### src/rtl/tetris_pkg.sv
// Shared tetromino colour definitions: nibble RGB triple, default palette,
// named block types and the nibble-to-channel-width scaling helper.
package tetris_pkg;

   typedef struct packed {
      logic [3:0] r;
      logic [3:0] g;
      logic [3:0] b;
   } rgb4_t;

   typedef enum logic [2:0] {
      NOBLOCK = 3'd0,
      CYAN    = 3'd1,
      YELLOW  = 3'd2,
      PURPLE  = 3'd3,
      GREEN   = 3'd4,
      RED     = 3'd5,
      BLUE    = 3'd6,
      ORANGE  = 3'd7
   } block_type_e;

   // Packed with index 7 first so DEFAULT_PALETTE[k] is block type k.
   localparam rgb4_t [7:0] DEFAULT_PALETTE = {
      12'hF70,   // ORANGE
      12'h00F,   // BLUE
      12'hF00,   // RED
      12'h0F0,   // GREEN
      12'hC0C,   // PURPLE
      12'hFF0,   // YELLOW
      12'h0FF,   // CYAN
      12'h666    // NOBLOCK
   };

   // Replicates the nibble MSB-first into ch_w bits (ch_w <= 32), so the
   // narrowest widths keep the nibble's top bits and wider ones repeat it.
   function automatic logic [31:0] scale_nibble(input logic [3:0] n, input int ch_w);
      logic [31:0] res;
      res = '0;
      for (int i = 0; i < 32; i++) begin
         if (i < ch_w) res[5'(ch_w - 1 - i)] = n[2'(3 - (i % 4))];
      end
      return res;
   endfunction

endpackage

### src/rtl/palette_lut_blink_timer.sv
// Frame-synchronised blink timer: counts frame ticks and flips the blink
// phase each time the count wraps after BLINK_FRAMES ticks.
module blink_timer #(
   parameter int BLINK_FRAMES = 16
) (
   input  logic clk,
   input  logic rst,
   input  logic frame_tick,
   output logic blink_phase
);

   localparam int CNT_W = (BLINK_FRAMES > 1) ? $clog2(BLINK_FRAMES) : 1;
   localparam logic [CNT_W-1:0] CNT_LAST = CNT_W'(BLINK_FRAMES - 1);

   logic [CNT_W-1:0] cnt_q, cnt_d;
   logic             phase_q, phase_d;

   // Advance the counter only on frame ticks; wrap toggles the phase.
   always_comb begin
      cnt_d   = cnt_q;
      phase_d = phase_q;
      if (frame_tick) begin
         if (cnt_q == CNT_LAST) begin
            cnt_d   = '0;
            phase_d = ~phase_q;
         end else begin
            cnt_d = cnt_q + 1'b1;
         end
      end
   end

   // Counter and phase registers with synchronous reset.
   always_ff @(posedge clk) begin
      if (rst) begin
         cnt_q   <= '0;
         phase_q <= 1'b0;
      end else begin
         cnt_q   <= cnt_d;
         phase_q <= phase_d;
      end
   end

   assign blink_phase = phase_q;

endmodule

### src/rtl/palette_lut.sv
// Programmable block-type to RGB palette with one-cycle registered lookup,
// write-through bypass, dim mode and blink/flash override.
module palette_lut
   import tetris_pkg::*;
#(
   parameter int TYPE_W       = 3,
   parameter int CH_W         = 4,
   parameter int BLINK_FRAMES = 16
) (
   input  logic                clk,
   input  logic                rst,
   input  logic                pix_valid,
   input  logic [TYPE_W-1:0]   pix_type,
   input  logic                pix_flash,
   input  logic                dim,
   input  logic                frame_tick,
   input  logic                wr_en,
   input  logic [TYPE_W-1:0]   wr_addr,
   input  logic [3*CH_W-1:0]   wr_data,
   output logic [3*CH_W-1:0]   color,
   output logic                color_valid,
   output logic                blink_phase
);

   localparam int DEPTH = 2**TYPE_W;
   localparam int PIX_W = 3*CH_W;

   // Reset value of entry idx, scaled from the nibble table to CH_W bits.
   function automatic logic [PIX_W-1:0] default_entry(input int idx);
      rgb4_t       n;
      logic [31:0] r, g, b;
      n = (idx < 8) ? DEFAULT_PALETTE[idx[2:0]] : DEFAULT_PALETTE[NOBLOCK];
      r = scale_nibble(n.r, CH_W);
      g = scale_nibble(n.g, CH_W);
      b = scale_nibble(n.b, CH_W);
      return {r[CH_W-1:0], g[CH_W-1:0], b[CH_W-1:0]};
   endfunction

   // Halve each channel independently; bits never cross channel boundaries.
   function automatic logic [PIX_W-1:0] dim_pix(input logic [PIX_W-1:0] p);
      logic [PIX_W-1:0] res;
      for (int c = 0; c < 3; c++) begin
         res[c*CH_W +: CH_W] = p[c*CH_W +: CH_W] >> 1;
      end
      return res;
   endfunction

   logic [PIX_W-1:0] pal_q [DEPTH];
   logic [PIX_W-1:0] pal_d [DEPTH];
   logic [PIX_W-1:0] color_q, color_d;
   logic             color_valid_q, color_valid_d;
   logic             phase;
   logic [PIX_W-1:0] base;

   blink_timer #(
      .BLINK_FRAMES (BLINK_FRAMES)
   ) u_blink_timer (
      .clk         (clk),
      .rst         (rst),
      .frame_tick  (frame_tick),
      .blink_phase (phase)
   );

   // Next palette contents: a single entry may be overwritten per cycle.
   always_comb begin
      for (int i = 0; i < DEPTH; i++) begin
         pal_d[i] = pal_q[i];
         if (wr_en && (wr_addr == TYPE_W'(i))) pal_d[i] = wr_data;
      end
   end

   // Lookup stage: bypassed read, then dim, then flash override on top.
   always_comb begin
      color_d       = color_q;
      color_valid_d = pix_valid;
      base          = (wr_en && (wr_addr == pix_type)) ? wr_data : pal_q[pix_type];
      if (pix_valid) begin
         color_d = dim ? dim_pix(base) : base;
         if (pix_flash && phase) color_d = '1;
      end
   end

   // Palette array and output registers; reset reloads the default palette.
   always_ff @(posedge clk) begin
      if (rst) begin
         for (int i = 0; i < DEPTH; i++) pal_q[i] <= default_entry(i);
         color_q       <= '0;
         color_valid_q <= 1'b0;
      end else begin
         for (int i = 0; i < DEPTH; i++) pal_q[i] <= pal_d[i];
         color_q       <= color_d;
         color_valid_q <= color_valid_d;
      end
   end

   assign color       = color_q;
   assign color_valid = color_valid_q;
   assign blink_phase = phase;

endmodule
### config.mk
export PLATFORM = ihp-sg13g2
export DESIGN_NAME = palette_lut
export DESIGN_NICKNAME = d
export VERILOG_FILES = /design/src/rtl/tetris_pkg.sv /design/src/rtl/palette_lut_blink_timer.sv /design/src/rtl/palette_lut.sv
export SDC_FILE = /design/constraint.sdc
export NUM_CORES = 1
export LEC_CHECK = 0
export BUFFER_PORTS_ARGS = -buffer_cell sg13g2_buf_2
export CAP_MARGIN = 10
export CORE_MARGIN = 20
export CORE_UTILIZATION = 40
export CTS_BUF_LIST = sg13g2_buf_8
export DETAILED_ROUTE_END_ITERATION = 8
export PLACE_DENSITY = 0.62
export SYNTH_ARGS = -nofsm -noshare
export SYNTH_HDL_FRONTEND = slang
export SYNTH_SLANG_ARGS = --single-unit
### constraint.sdc
create_clock -name clk -period 2.5 [get_ports clk]
set_input_delay 0.125 -clock clk [delete_from_list [all_inputs] [get_ports clk]]
set_output_delay 0.125 -clock clk [all_outputs]
set_load 0.02 [all_outputs]
## After elaboration in Yosys (flattened, before gate mapping)

Memory sizes are Yosys's and may differ from the RTL's.
Cells that the tools add are included.

| cells by class | value |
|---|---|
| add/sub/neg operators | 1 |
| eq/ne operators | 17 |
| mux-type cells | 23 |
| bitwise operators | 9 |
| reductions and logical operators | 20 |

Operators with widths:

| operator | number |
|---|---|
| $mux 12 | 19 |
| $reduce_and 2->1 | 9 |
| $eq 3x3->1 const B | 4 |
| $logic_and 1x1->1 | 10 |
| $ne 1x1->1 const B | 8 |
| $or 1x1->1 | 8 |
| $eq 3x2->1 const B | 2 |
| $add 4x1->4 const B | 1 |
| $eq 4x4->1 const B | 1 |
| $mux 4 | 1 |
| $eq 3x1->1 const B | 1 |
| $eq 3x3->1 | 1 |
| $logic_not 3->1 | 1 |
| $mux 1 | 3 |
| $not 1->1 | 1 |

| word-level totals | value |
|---|---|
| flip-flop bits (word level) | 18 |
| RAM bits | 96 |
| input port bits | 25 |
| output and inout bits | 14 |
| logic and storage cells | 75 |
| memories kept | 1 |

Memories:

| name | words | width | read ports | clocked after Yosys merged registers in | wr ports | RTL line | RTL |
|---|---|---|---|---|---|---|---|
| pal_q | 8 | 12 | 1 | 0 | 8 | palette_lut.sv:48 | `logic [PIX_W-1:0] pal_q [DEPTH];` |

## Longest topological paths before layout

Gate-level depths: netlist (run 1).

| depth | value |
|---|---|
| word-level depth | 5 |
| depth in mapped cells | 8 |
| mapped depth without buffers | 5 |

## Cells and area by module

Synthesis (run 1) repeated with hierarchy kept, for this count alone.

| unflattened totals | value |
|---|---|
| cells, all modules | 592 |
| area total of the unflattened synthesis | 10630.5 um^2 |

By module, submodules not included:

| module | times used | cells each | area each (um^2) | sequential area each (um^2) |
|---|---|---|---|---|
| palette_lut | 1 | 570 | 10213.2 | 5339.8 |
| blink_timer | 1 | 22 | 417.3 | 244.9 |

## Least setup slack after synthesis (run 1)

No wires, ideal clock.

| timing path | value |
|---|---|
| path type | input port to flip-flop |
| from | input port pix_type[2] |
| to | register color_q[8], in the netlist color[8] |
| setup time | 0.123 ns |
| arrival | 0.874 ns |
| data required time | 2.377 ns |
| setup slack | 1.503 ns |
| stages on the path | 7 |
| path buffers | 2 |
| cells stage by stage | buf_16 -> buf_16 -> mux4_1 -> mux2_1 -> mux2_1 -> a221oi_1 -> nor2_1 |

| between the ends | value |
|---|---|
| longest elaborated chain between the ends | 5 |
| elaborated cells on any way between the ends | 6 |
| those cells by class | eq/ne: 1; mux: 3; reduce/logical: 1; memory: 1 |

RTL lines:

| item | RTL line | RTL |
|---|---|---|
| start: declaration | palette_lut.sv:13 | `input logic [TYPE_W-1:0] pix_type,` |
| branches (longest 2 deep; another with $mem_v2 8x12) | - |  |
| $mux 12 * | palette_lut.sv:76 | `base = (wr_en && (wr_addr == pix_type)) ? wr_data : pal_q[pix_type];` |
| $mux 12 * | palette_lut.sv:78 | `color_d = dim ? dim_pix(base) : base;` |
| $mux 12 * | palette_lut.sv:79 | `if (pix_flash && phase) color_d = '1;` |
| end signal: assignment | palette_lut.sv:91 | `color_q <= color_d;` |
| end: declaration | palette_lut.sv:50 | `logic [PIX_W-1:0] color_q, color_d;` |

Every way passes the cells marked *.
A chain may end at the register's enable or synchronous reset.

==> results of run 1 <==
[state kept, by name, summed over array words and instances, names as in the netlist]
register	cells
color	12
color_valid	1
pal_q	96
u_blink_timer.blink_phase	1
u_blink_timer.cnt_q	4
[worst min-delay path: stages]
cell,delay (ns)
buf_2,0.08
nand2_1,0.04
o21ai_1,0.04
[per-layer routing]
layer   global-route usage  vias to the layer above  routed length [µm]
Metal5                   0                        -                   0
Metal4                   0                        0                 150
Metal3              0.1171                       44                9713
Metal2              0.1605                     2075               10670
Metal1                   -                     2384                   -
[power by group through the flow]
stage | combinational [mW] | sequential, mW | clock (mW)
after floorplan | 0.201 | 2.53 | 0
final | 0.269 | 2.51 | 2.11
after global routing | 0.297 | 2.51 | 2.23
after detailed placement | 0.261 | 2.53 | 0
after CTS | 0.264 | 2.51 | 2.13
after global placement | 0.256 | 2.53 | 0
[cell usage after synthesis, types with 4 or more instances]
| cell type | n |
|---|---|
| a21oi_1 | 29 |
| buf_2 | 19 |
| nor2_1 | 24 |
| and2_1 | 4 |
| nand3_1 | 12 |
| o21ai_1 | 70 |
| buf_8 | 11 |
| inv_1 | 21 |
| mux4_1 | 24 |
| xnor2_1 | 6 |
| mux2_1 | 24 |
| nand4_1 | 4 |
| nor2b_1 | 8 |
| nor3_1 | 22 |
| buf_1 | 19 |
| dfrbpq_1 | 114 |
| a22oi_1 | 12 |
| nand2_1 | 125 |
[stage by stage]
stage,hold WS [ns],instance area [µm²]
after floorplan,0.2206,11510
after global placement,0.2843,11510
after detailed placement,0.2890,11510
after CTS,0.002291,12760
after global routing,0.01363,12810
final,0.01960,12810
[layout make-up]
cell class / instances / area [µm²]
Timing Repair Buffer: 96 / 805.6
Fill cell: 1498 / 13100
Sequential cell: 114 / 5585
Clock inverter: 14 / 76.20
Clock buffer: 49 / 1156
Multi-Input combinational cell: 380 / 4237
Tie cell: 114 / 827.4
Inverter: 22 / 121.6
[what timing repair did]
item,4_1_cts,5_1_grt
endpoints found under the setup margin,0,0
hold endpoints to repair,1,6
hold buffers,1,3
[how the worst max path moves through the flow]
stage,startpoint,endpoint,depth (start not counted)
5_1_grt,rst,color[5],9
6_report,rst,color[5],9
4_1_cts,pix_type[2],color[5],8
3_5_place_dp,pix_type[2],color[9],8
2_1_floorplan,pix_type[2],color[8],7
3_3_place_gp,pix_type[2],color[5],8
[kinds of logic (layout without fill, tap and decap cells)]
kind of cell	count (synthesis)	in the layout	synth area share
AND/OR/NAND/NOR	209	209	0.1579
AO/OA/AOI/OAI	115	115	0.1013
buffers and inverters	76	181	0.08015
XOR/XNOR	8	8	0.01087
multiplexers	48	48	0.1263
flip-flops	114	114	0.5227
other	1	114	0.0006793
[cells in the final DEF (no fill, tap or decap), drive strengths merged, types with 6 or more instances in the layout]
master,instances
a21oi,29
a22oi,12
buf,141
dfrbpq,114
inv,36
mux2,24
mux4,24
nand2,127
nand3,12
nor2,24
nor2b,8
nor3,24
o21ai,70
tiehi,114
xnor2,6
==> results.cfg, run 1 <==
[cts]
cts_buffers = 49
clock-sinks = 114
htreeDepth = 5
clkSlewWorstSetupHoldPaths_ns = 0.02
cts_buffer_depth = 3
clock-root-buffer = buf_8
post_cts_resized = 0
cts_tree = built
clk_latency_ns = 0.31
cts_setup_buffers = 0

[worst_setup_path]
cp-start-kind = primary input
r2r_end = color[9]
reg2reg_slack_ns = 1.48
crit_path_end_kind = flip-flop
rr_worst_depth = 4
path_buf_inv = 7
cpMostUsedCell = buf_1
critPathMaxStageDelay_ns = 0.36
critical_path.top_delay_family = buffers and inverters
path_class = in -> reg
cp.arrival_ns = 1.79
crit_path_max_fanout = 8
path_cells = dlygate4sd3_1, buf_2, inv_2, buf_1, buf_1, buf_1, buf_1, o21ai_1, nor3_1
r2r_start = u_blink_timer.blink_phase
crit_required_ns = 2.66
slowest_stage = dlygate4sd3_1

[floorplanning]
die_y_um = 203.4
std_cell_rows = 42
io_pins = 39
start_util = 0.4124
fp.dieW_um = 203.4
core_region_area_um2 = 25910
dieArea_um2 = 41390
taps = 0

[sta]
skew_ns = 0.01229
worstMarginPinSlew_ns = 0.6606
fin_ws_ns = 0.8739
period_share = 0.6504
period_needed_ns = 1.626
hold_violations = 0
setup_viol_count_final = 0
drv_fanout = 1
slew_violations = 0
rsz0062_at_grt = false
fin_setup_tns_ns = 0
max_slew_margin = 0.7366
fmax_mhz = 615.0

[power_and_ir_drop]
switching_share = 0.1711
ir_drop_v = 0.03617
leakagePower_nw = 886.1
seqPwrFrac = 0.513
power_density_nw_per_um2 = 381.6
pwr-share-clk = 0.431
p_comb_frac = 0.055
switchingPower_mw = 0.8362
p_int_mw = 4.051
finalPower_mw = 4.888

[hold_path]
hold_end = pal_q[1][7]
hp-class = in -> reg
worstHoldPathCells = 3
hp-start = wr_data[7]

[grt]
overflow = 0
grt_max_degree = 17
grt_pass1_vias = 4782
antenna_found_initial = 0
grt_pass1_wl_um = 32430
grt_usage = 0.06830

[final_layout]
n_antenna_cell = 0
nNetsFinal = 802
area.growth.synth_to_final_pct = 19.87
finalNonFillerCells = 789
drive_above_1_share = 0.1229
final_core_util = 0.4943

[route]
vias = 4503
totalWireLength_um = 20540
firstDrtPassIters = 4
drtIter0Drc = 159
ant_nets = 0
wl_per_cell_um = 26.03
routed_via_density = 5.707
drc = 0

[synth]
syn_area_um2 = 10690
syn_area_per_cell_um2 = 18.71
netlist_instances = 571
synth-seq-cells = 114
ys_seq_area_frac = 0.5227
ys.flop_type = dfrbpq_1
synth_top_area_frac = 0.5227
yosysTopAreaCell = dfrbpq_1
ys.warnings.count = 1
ys_top_cells_by_area = dfrbpq_1, mux4_1, nand2_1, o21ai_1, mux2_1
synth_cell_types = 32

[place]
portBuffers = 38
place_inst = 722
dp_slack_ns = 0.8187
dpl.hpwl_um = 15340
gp_congestion = 0.4899

[status]
outcome = complete, but fails checks
violations = max-fanout violations

[run]
maxCapViolations = 0
Power figures use the tool's default switching activity.
==> inputs of run 2 (changes only) <==
clock period = 1.5 ns   (was 2.5 ns; I/O delays follow)
==> run 2 against run 1 <==
  * The flow still finishes with violations (max-fanout violations)
  * Worst hold slack improved by 0.063 ns
  * Design area increased by 1.6%
  * Wire length increased by 2.1%
  * Die area unchanged
  * Total power increased by 67%
  * Clock power increased by 66%
  * Critical path depth decreased by 2
  * Setup slack got worse by 0.49 ns
  * Sequential power increased by 67%
  * Via count increased by 1.6%
  * Non-clock buffer count increased by 16
  * Critical endpoint is now color[9]
  * Largest cell class unchanged
==> results.cfg, run 2 (synthesized netlist as in run 1, its figures left out) <==
[status]
outcome = complete, but fails checks
violations = max-fanout violations

[cts]
clock-root-buffer = buf_8
clkSlewWorstSetupHoldPaths_ns = 0.02
cts_setup_buffers = 0
cts_buffer_depth = 3
htreeDepth = 5
clk_latency_ns = 0.30
cts_buffers = 49
clock-sinks = 114
cts_tree = built

[floorplanning]
io_pins = 39
dieArea_um2 = 41390
std_cell_rows = 42
core_region_area_um2 = 25910
die_y_um = 203.4
start_util = 0.4124
taps = 0
fp.dieW_um = 203.4

[final_layout]
nNetsFinal = 818
drive_above_1_share = 0.1304
largest_reg_flops = 96
fill_cells = 1499
n_antenna_cell = 0
final_cell_mix = nand2_1, dfrbpq_1, tiehi, o21ai_1, buf_1
area.growth.synth_to_final_pct = 21.82
top_register = pal_q
mostFrequentLayoutCell = nand2_1

[place]
portBuffers = 38
dp_slack_ns = 0.1382
gp_congestion = 0.4907
dpl.hpwl_um = 15440

[sta]
drv_fanout = 1
skew_ns = 0.004577
slew_violations = 0
setup_viol_count_final = 0
max_slew_margin = 0.7865
period_needed_ns = 1.121
period_share = 0.7473
fin_ws_ns = 0.3791
hold_violations = 0
worstMarginPinSlew_ns = 0.5353
rsz0062_at_grt = false
fmax_mhz = 892.2
fin_setup_tns_ns = 0

[route]
firstDrtPassIters = 4
highest_layer = Metal5
drtIter0Drc = 197
ant_nets = 0
dr_wl_metal4_um = 419
wl_per_cell_um = 26.05
totalWireLength_um = 20970
wl_metal2_um = 10920
vias = 4575
routed_via_density = 5.683
dr_wl_metal3_um = 9619
drc = 0

[hold_path]
hp-class = in -> reg
worstHoldPathCells = 4
hold_end = pal_q[1][2]
hp-start = rst

[grt]
antenna_found_initial = 0
grt_pass1_wl_um = 32820
grt_usage = 0.06934
grt_pass1_vias = 4876
grt_max_degree = 17
overflow = 0

[power_and_ir_drop]
power_density_nw_per_um2 = 626.8
leakagePower_nw = 876.8
finalPower_mw = 8.158
ir_drop_v = 0.007776

[run]
maxCapViolations = 0

[worst_setup_path]
reg2reg_slack_ns = 0.44
crit_path_end_kind = flip-flop
rr_worst_depth = 4
crit_path_max_fanout = 6
cp.arrival_ns = 1.30
crit_required_ns = 1.68
r2r_end = color[9]
r2r_start = u_blink_timer.blink_phase
cp-start-kind = primary input
path_class = in -> reg
-- run 2: changes by cell type in the layout (fill, tap and decap cells not counted), sizes merged --
| cell | before | now |
|---|---|---|
| buf | 141 | 150 |
| dlygate4sd3 | 4 | 11 |
-- run 2: repair_timing --
| action | in CTS | in global routing |
|---|---|---|
| hold buffers | 11 | 0 |
| endpoints found under the hold margin | 20 | 0 |
| resized for setup | 0 | 0 |
-- run 2: metrics by stage --
stage	instance area, µm²	cells	hold WS (ns)	utilization
3_5_place_dp	11600	731	0.2847	0.4479
5_1_grt	13020	805	0.07407	0.5024
4_1_cts	13020	805	0.06863	0.5024
2_1_floorplan	11510	684	0.1706	-
3_3_place_gp	11600	731	0.2828	0.4479
6_report	13020	805	0.08272	0.5024
-- run 2: worst max-delay path by stage --
stage	from	to	cells past startpoint
2_1_floorplan	pix_type[2]	color[8]	7
3_3_place_gp	pix_type[2]	color[9]	8
3_5_place_dp	pix_type[2]	color[9]	8
4_1_cts	pix_valid	color[9]	7
5_1_grt	pix_valid	color[9]	7
6_report	pix_valid	color[9]	7
-- run 2: power by group --
part	total [mW]	internal, mW	switching (mW)
sequential	4.18	4.15	0.0317
clock	3.51	2.41	1.10
combinational	0.462	0.204	0.259
-- run 2: layout make-up --
cell class | count | area (µm²) | share of cell area
Clock inverter | 14 | 76.20 | 0.005854
Tie cell | 114 | 827.4 | 0.06356
Inverter | 22 | 121.6 | 0.009339
Clock buffer | 49 | 1156 | 0.08879
Sequential cell | 114 | 5585 | 0.4290
Timing Repair Buffer | 112 | 1014 | 0.07792
Multi-Input combinational cell | 380 | 4237 | 0.3255
-- run 2: routing by layer --
layer   up-vias  track usage
Metal3       59       0.1157
Metal5        -            0
Metal1     2410            -
Metal4        2            0
Metal2     2104       0.1671
-- run 2: critical path, cell delays in order --
cell and delay, ns:
dlygate4sd3_1 0.34, buf_2 0.10, inv_1 0.06, a21oi_1 0.22, nand2_1 0.23, nor3_1 0.20, nor3_1 0.06
==> inputs of run 3 (changes only) <==
clock period = 1.1 ns   (was 1.5 ns; I/O delays follow)
==> run 3 against run 2 <==
  * The flow still finishes with violations (max-fanout violations)
  * Register-to-register slack got worse by 0.31 ns
  * Sequential cell count unchanged
  * Critical endpoint unchanged
  * First-iteration DRC count grew 39%
  * Critical path depth unchanged
  * Sequential power up 36%
==> results.cfg, run 3 (synthesized netlist as in run 1, its figures left out) <==
[route]
wl_metal2_um = 11130
dr_wl_metal4_um = 540
dr_wl_metal3_um = 9869
drtIter0Drc = 273
firstDrtPassIters = 4
totalWireLength_um = 21550
ant_nets = 0
drc = 0
routed_via_density = 5.760
vias = 4700
wl_per_cell_um = 26.41

[place]
place_area_um2 = 11890
dpl.hpwl_um = 15830
gp_congestion = 0.4902
portBuffers = 38
place_inst = 744

[power_and_ir_drop]
p_comb_frac = 0.059
p_int_mw = 9.250
finalPower_mw = 11.19
seqPwrFrac = 0.510
switchingPower_mw = 1.937
power_density_nw_per_um2 = 842.6
leakagePower_nw = 868.2
switching_share = 0.1731
ir_drop_v = 0.02635
pwr-share-clk = 0.431

[sta]
worstMarginPinSlew_ns = 0.2881
hold_violations = 0
period_share = 0.9238
hold_ws_ns = 0.09562
setup_viol_count_final = 0
max_slew_margin = 0.8851
period_needed_ns = 1.016
slew_violations = 0
rsz0062_at_grt = false
skew_ns = 0.006151
drv_fanout = 1
fmax_mhz = 984.1

[final_layout]
finalNonFillerCells = 816
mostFrequentLayoutCell = nand2_1
final_core_util = 0.5125
stdcell_area_um2 = 13280
nNetsFinal = 829
area.growth.synth_to_final_pct = 24.27
top_register = pal_q
n_antenna_cell = 0
largest_reg_flops = 96
fill_cells = 1471
drive_above_1_share = 0.1618
final_cell_mix = nand2_1, dfrbpq_1, tiehi, o21ai_1, buf_2

[cts]
clkSlewWorstSetupHoldPaths_ns = 0.02
cts_buffers = 49
htreeDepth = 5
clock-sinks = 114
clk_latency_ns = 0.30
cts_tree = built
cts_buffer_depth = 3
clock-root-buffer = buf_8

[status]
violations = max-fanout violations
outcome = complete, but fails checks

[grt]
grt_pass1_vias = 4933
grt_usage = 0.07072
antenna_found_initial = 0
overflow = 0
grt_max_degree = 17
grt_pass1_wl_um = 33560

[floorplanning]
io_pins = 39
fp.dieW_um = 203.4
start_util = 0.4124
dieArea_um2 = 41390
die_y_um = 203.4
taps = 0
core_region_area_um2 = 25910
std_cell_rows = 42

[hold_path]
hp-class = in -> reg
worstHoldPathCells = 4

[worst_setup_path]
crit_required_ns = 1.28
path_class = in -> reg
reg2reg_slack_ns = 0.13
r2r_end = color[2]
crit_path_max_fanout = 7
r2r_start = pal_q[3][2]
crit_path_end_kind = flip-flop
worstSetupEndpoint = color[9]
crit_start = pix_valid
cp.arrival_ns = 1.19
cp-start-kind = primary input
rr_worst_depth = 5

[run]
maxCapViolations = 0
## run 3: cell count changes in the layout (fill, tap and decap cells not counted)
| cell | previous run | this run |
|---|---|---|
| buf_4 | 0 | 7 |
| buf_1 | 53 | 41 |
| dlygate4sd3_1 | 11 | 9 |
| nand2_2 | 2 | 4 |
| buf_2 | 47 | 59 |
| buf_8 | 50 | 55 |
| buf_16 | 0 | 1 |
| nand2_1 | 125 | 123 |
## run 3: worst min-delay path by stage
stage	startpoint	endpoint
after CTS	wr_data[7]	pal_q[1][7]
after detailed placement	wr_data[5]	pal_q[3][5]
final	wr_data[7]	color[6]
after floorplan	wr_data[4]	pal_q[0][4]
after global routing	wr_data[2]	pal_q[3][2]
after global placement	wr_data[5]	pal_q[3][5]
## run 3: routing by layer
| layer | global-route usage | vias up | part of all wire |
|---|---|---|---|
| Metal1 | - | 2436 | - |
| Metal2 | 0.1709 | 2178 | 0.52 |
| Metal3 | 0.1175 | 84 | 0.46 |
| Metal4 | 0.0002124 | 2 | 0.025 |
| Metal5 | 0 | - | 0.00032 |
## run 3: power by group through the flow
stage / Combinational, mW / Sequential [mW] / Clock (mW)
6_report: 0.665 / 5.70 / 4.82
5_1_grt: 0.727 / 5.71 / 5.08
4_1_cts: 0.660 / 5.70 / 4.86
3_5_place_dp: 0.638 / 5.74 / 0
3_3_place_gp: 0.627 / 5.74 / 0
2_1_floorplan: 0.456 / 5.75 / 0
## run 3: area by class of cell
class                           count  area (µm²)  area share
Sequential cell                   114        5585      0.4206
Clock buffer                       49        1156     0.08705
Clock inverter                     14       76.20    0.005739
Multi-Input combinational cell    380        4244      0.3196
Tie cell                          114       827.4     0.06231
Timing Repair Buffer              123        1268     0.09552
Inverter                           22       121.6    0.009156
## run 3: metrics by stage
| stage | setup TNS (ns) | worst slack (ns) |
|---|---|---|
| after global routing | 0 | 0.01140 |
| after CTS | 0 | 0.06082 |
| final | 0 | 0.08383 |
| after floorplan | 0 | 0.1730 |
| after global placement | -0.03674 | -0.02225 |
| after detailed placement | -0.09254 | -0.01680 |
## run 3: worst max-delay path, stage by stage
cell and delay, ns:
dlygate4sd3_1 0.34, buf_2 0.11, inv_1 0.06, a21oi_1 0.24, nand2_2 0.17, nor3_1 0.14
nor3_1 0.06
## run 3: what timing repair did
| item | in CTS | in global routing |
|---|---|---|
| hold buffers | 9 | 0 |
| gates resized for setup | 0 | 2 |
| setup buffers | 0 | 0 |
| endpoints found under the setup margin | 0 | 3 |
| hold endpoints to repair | 28 | 0 |
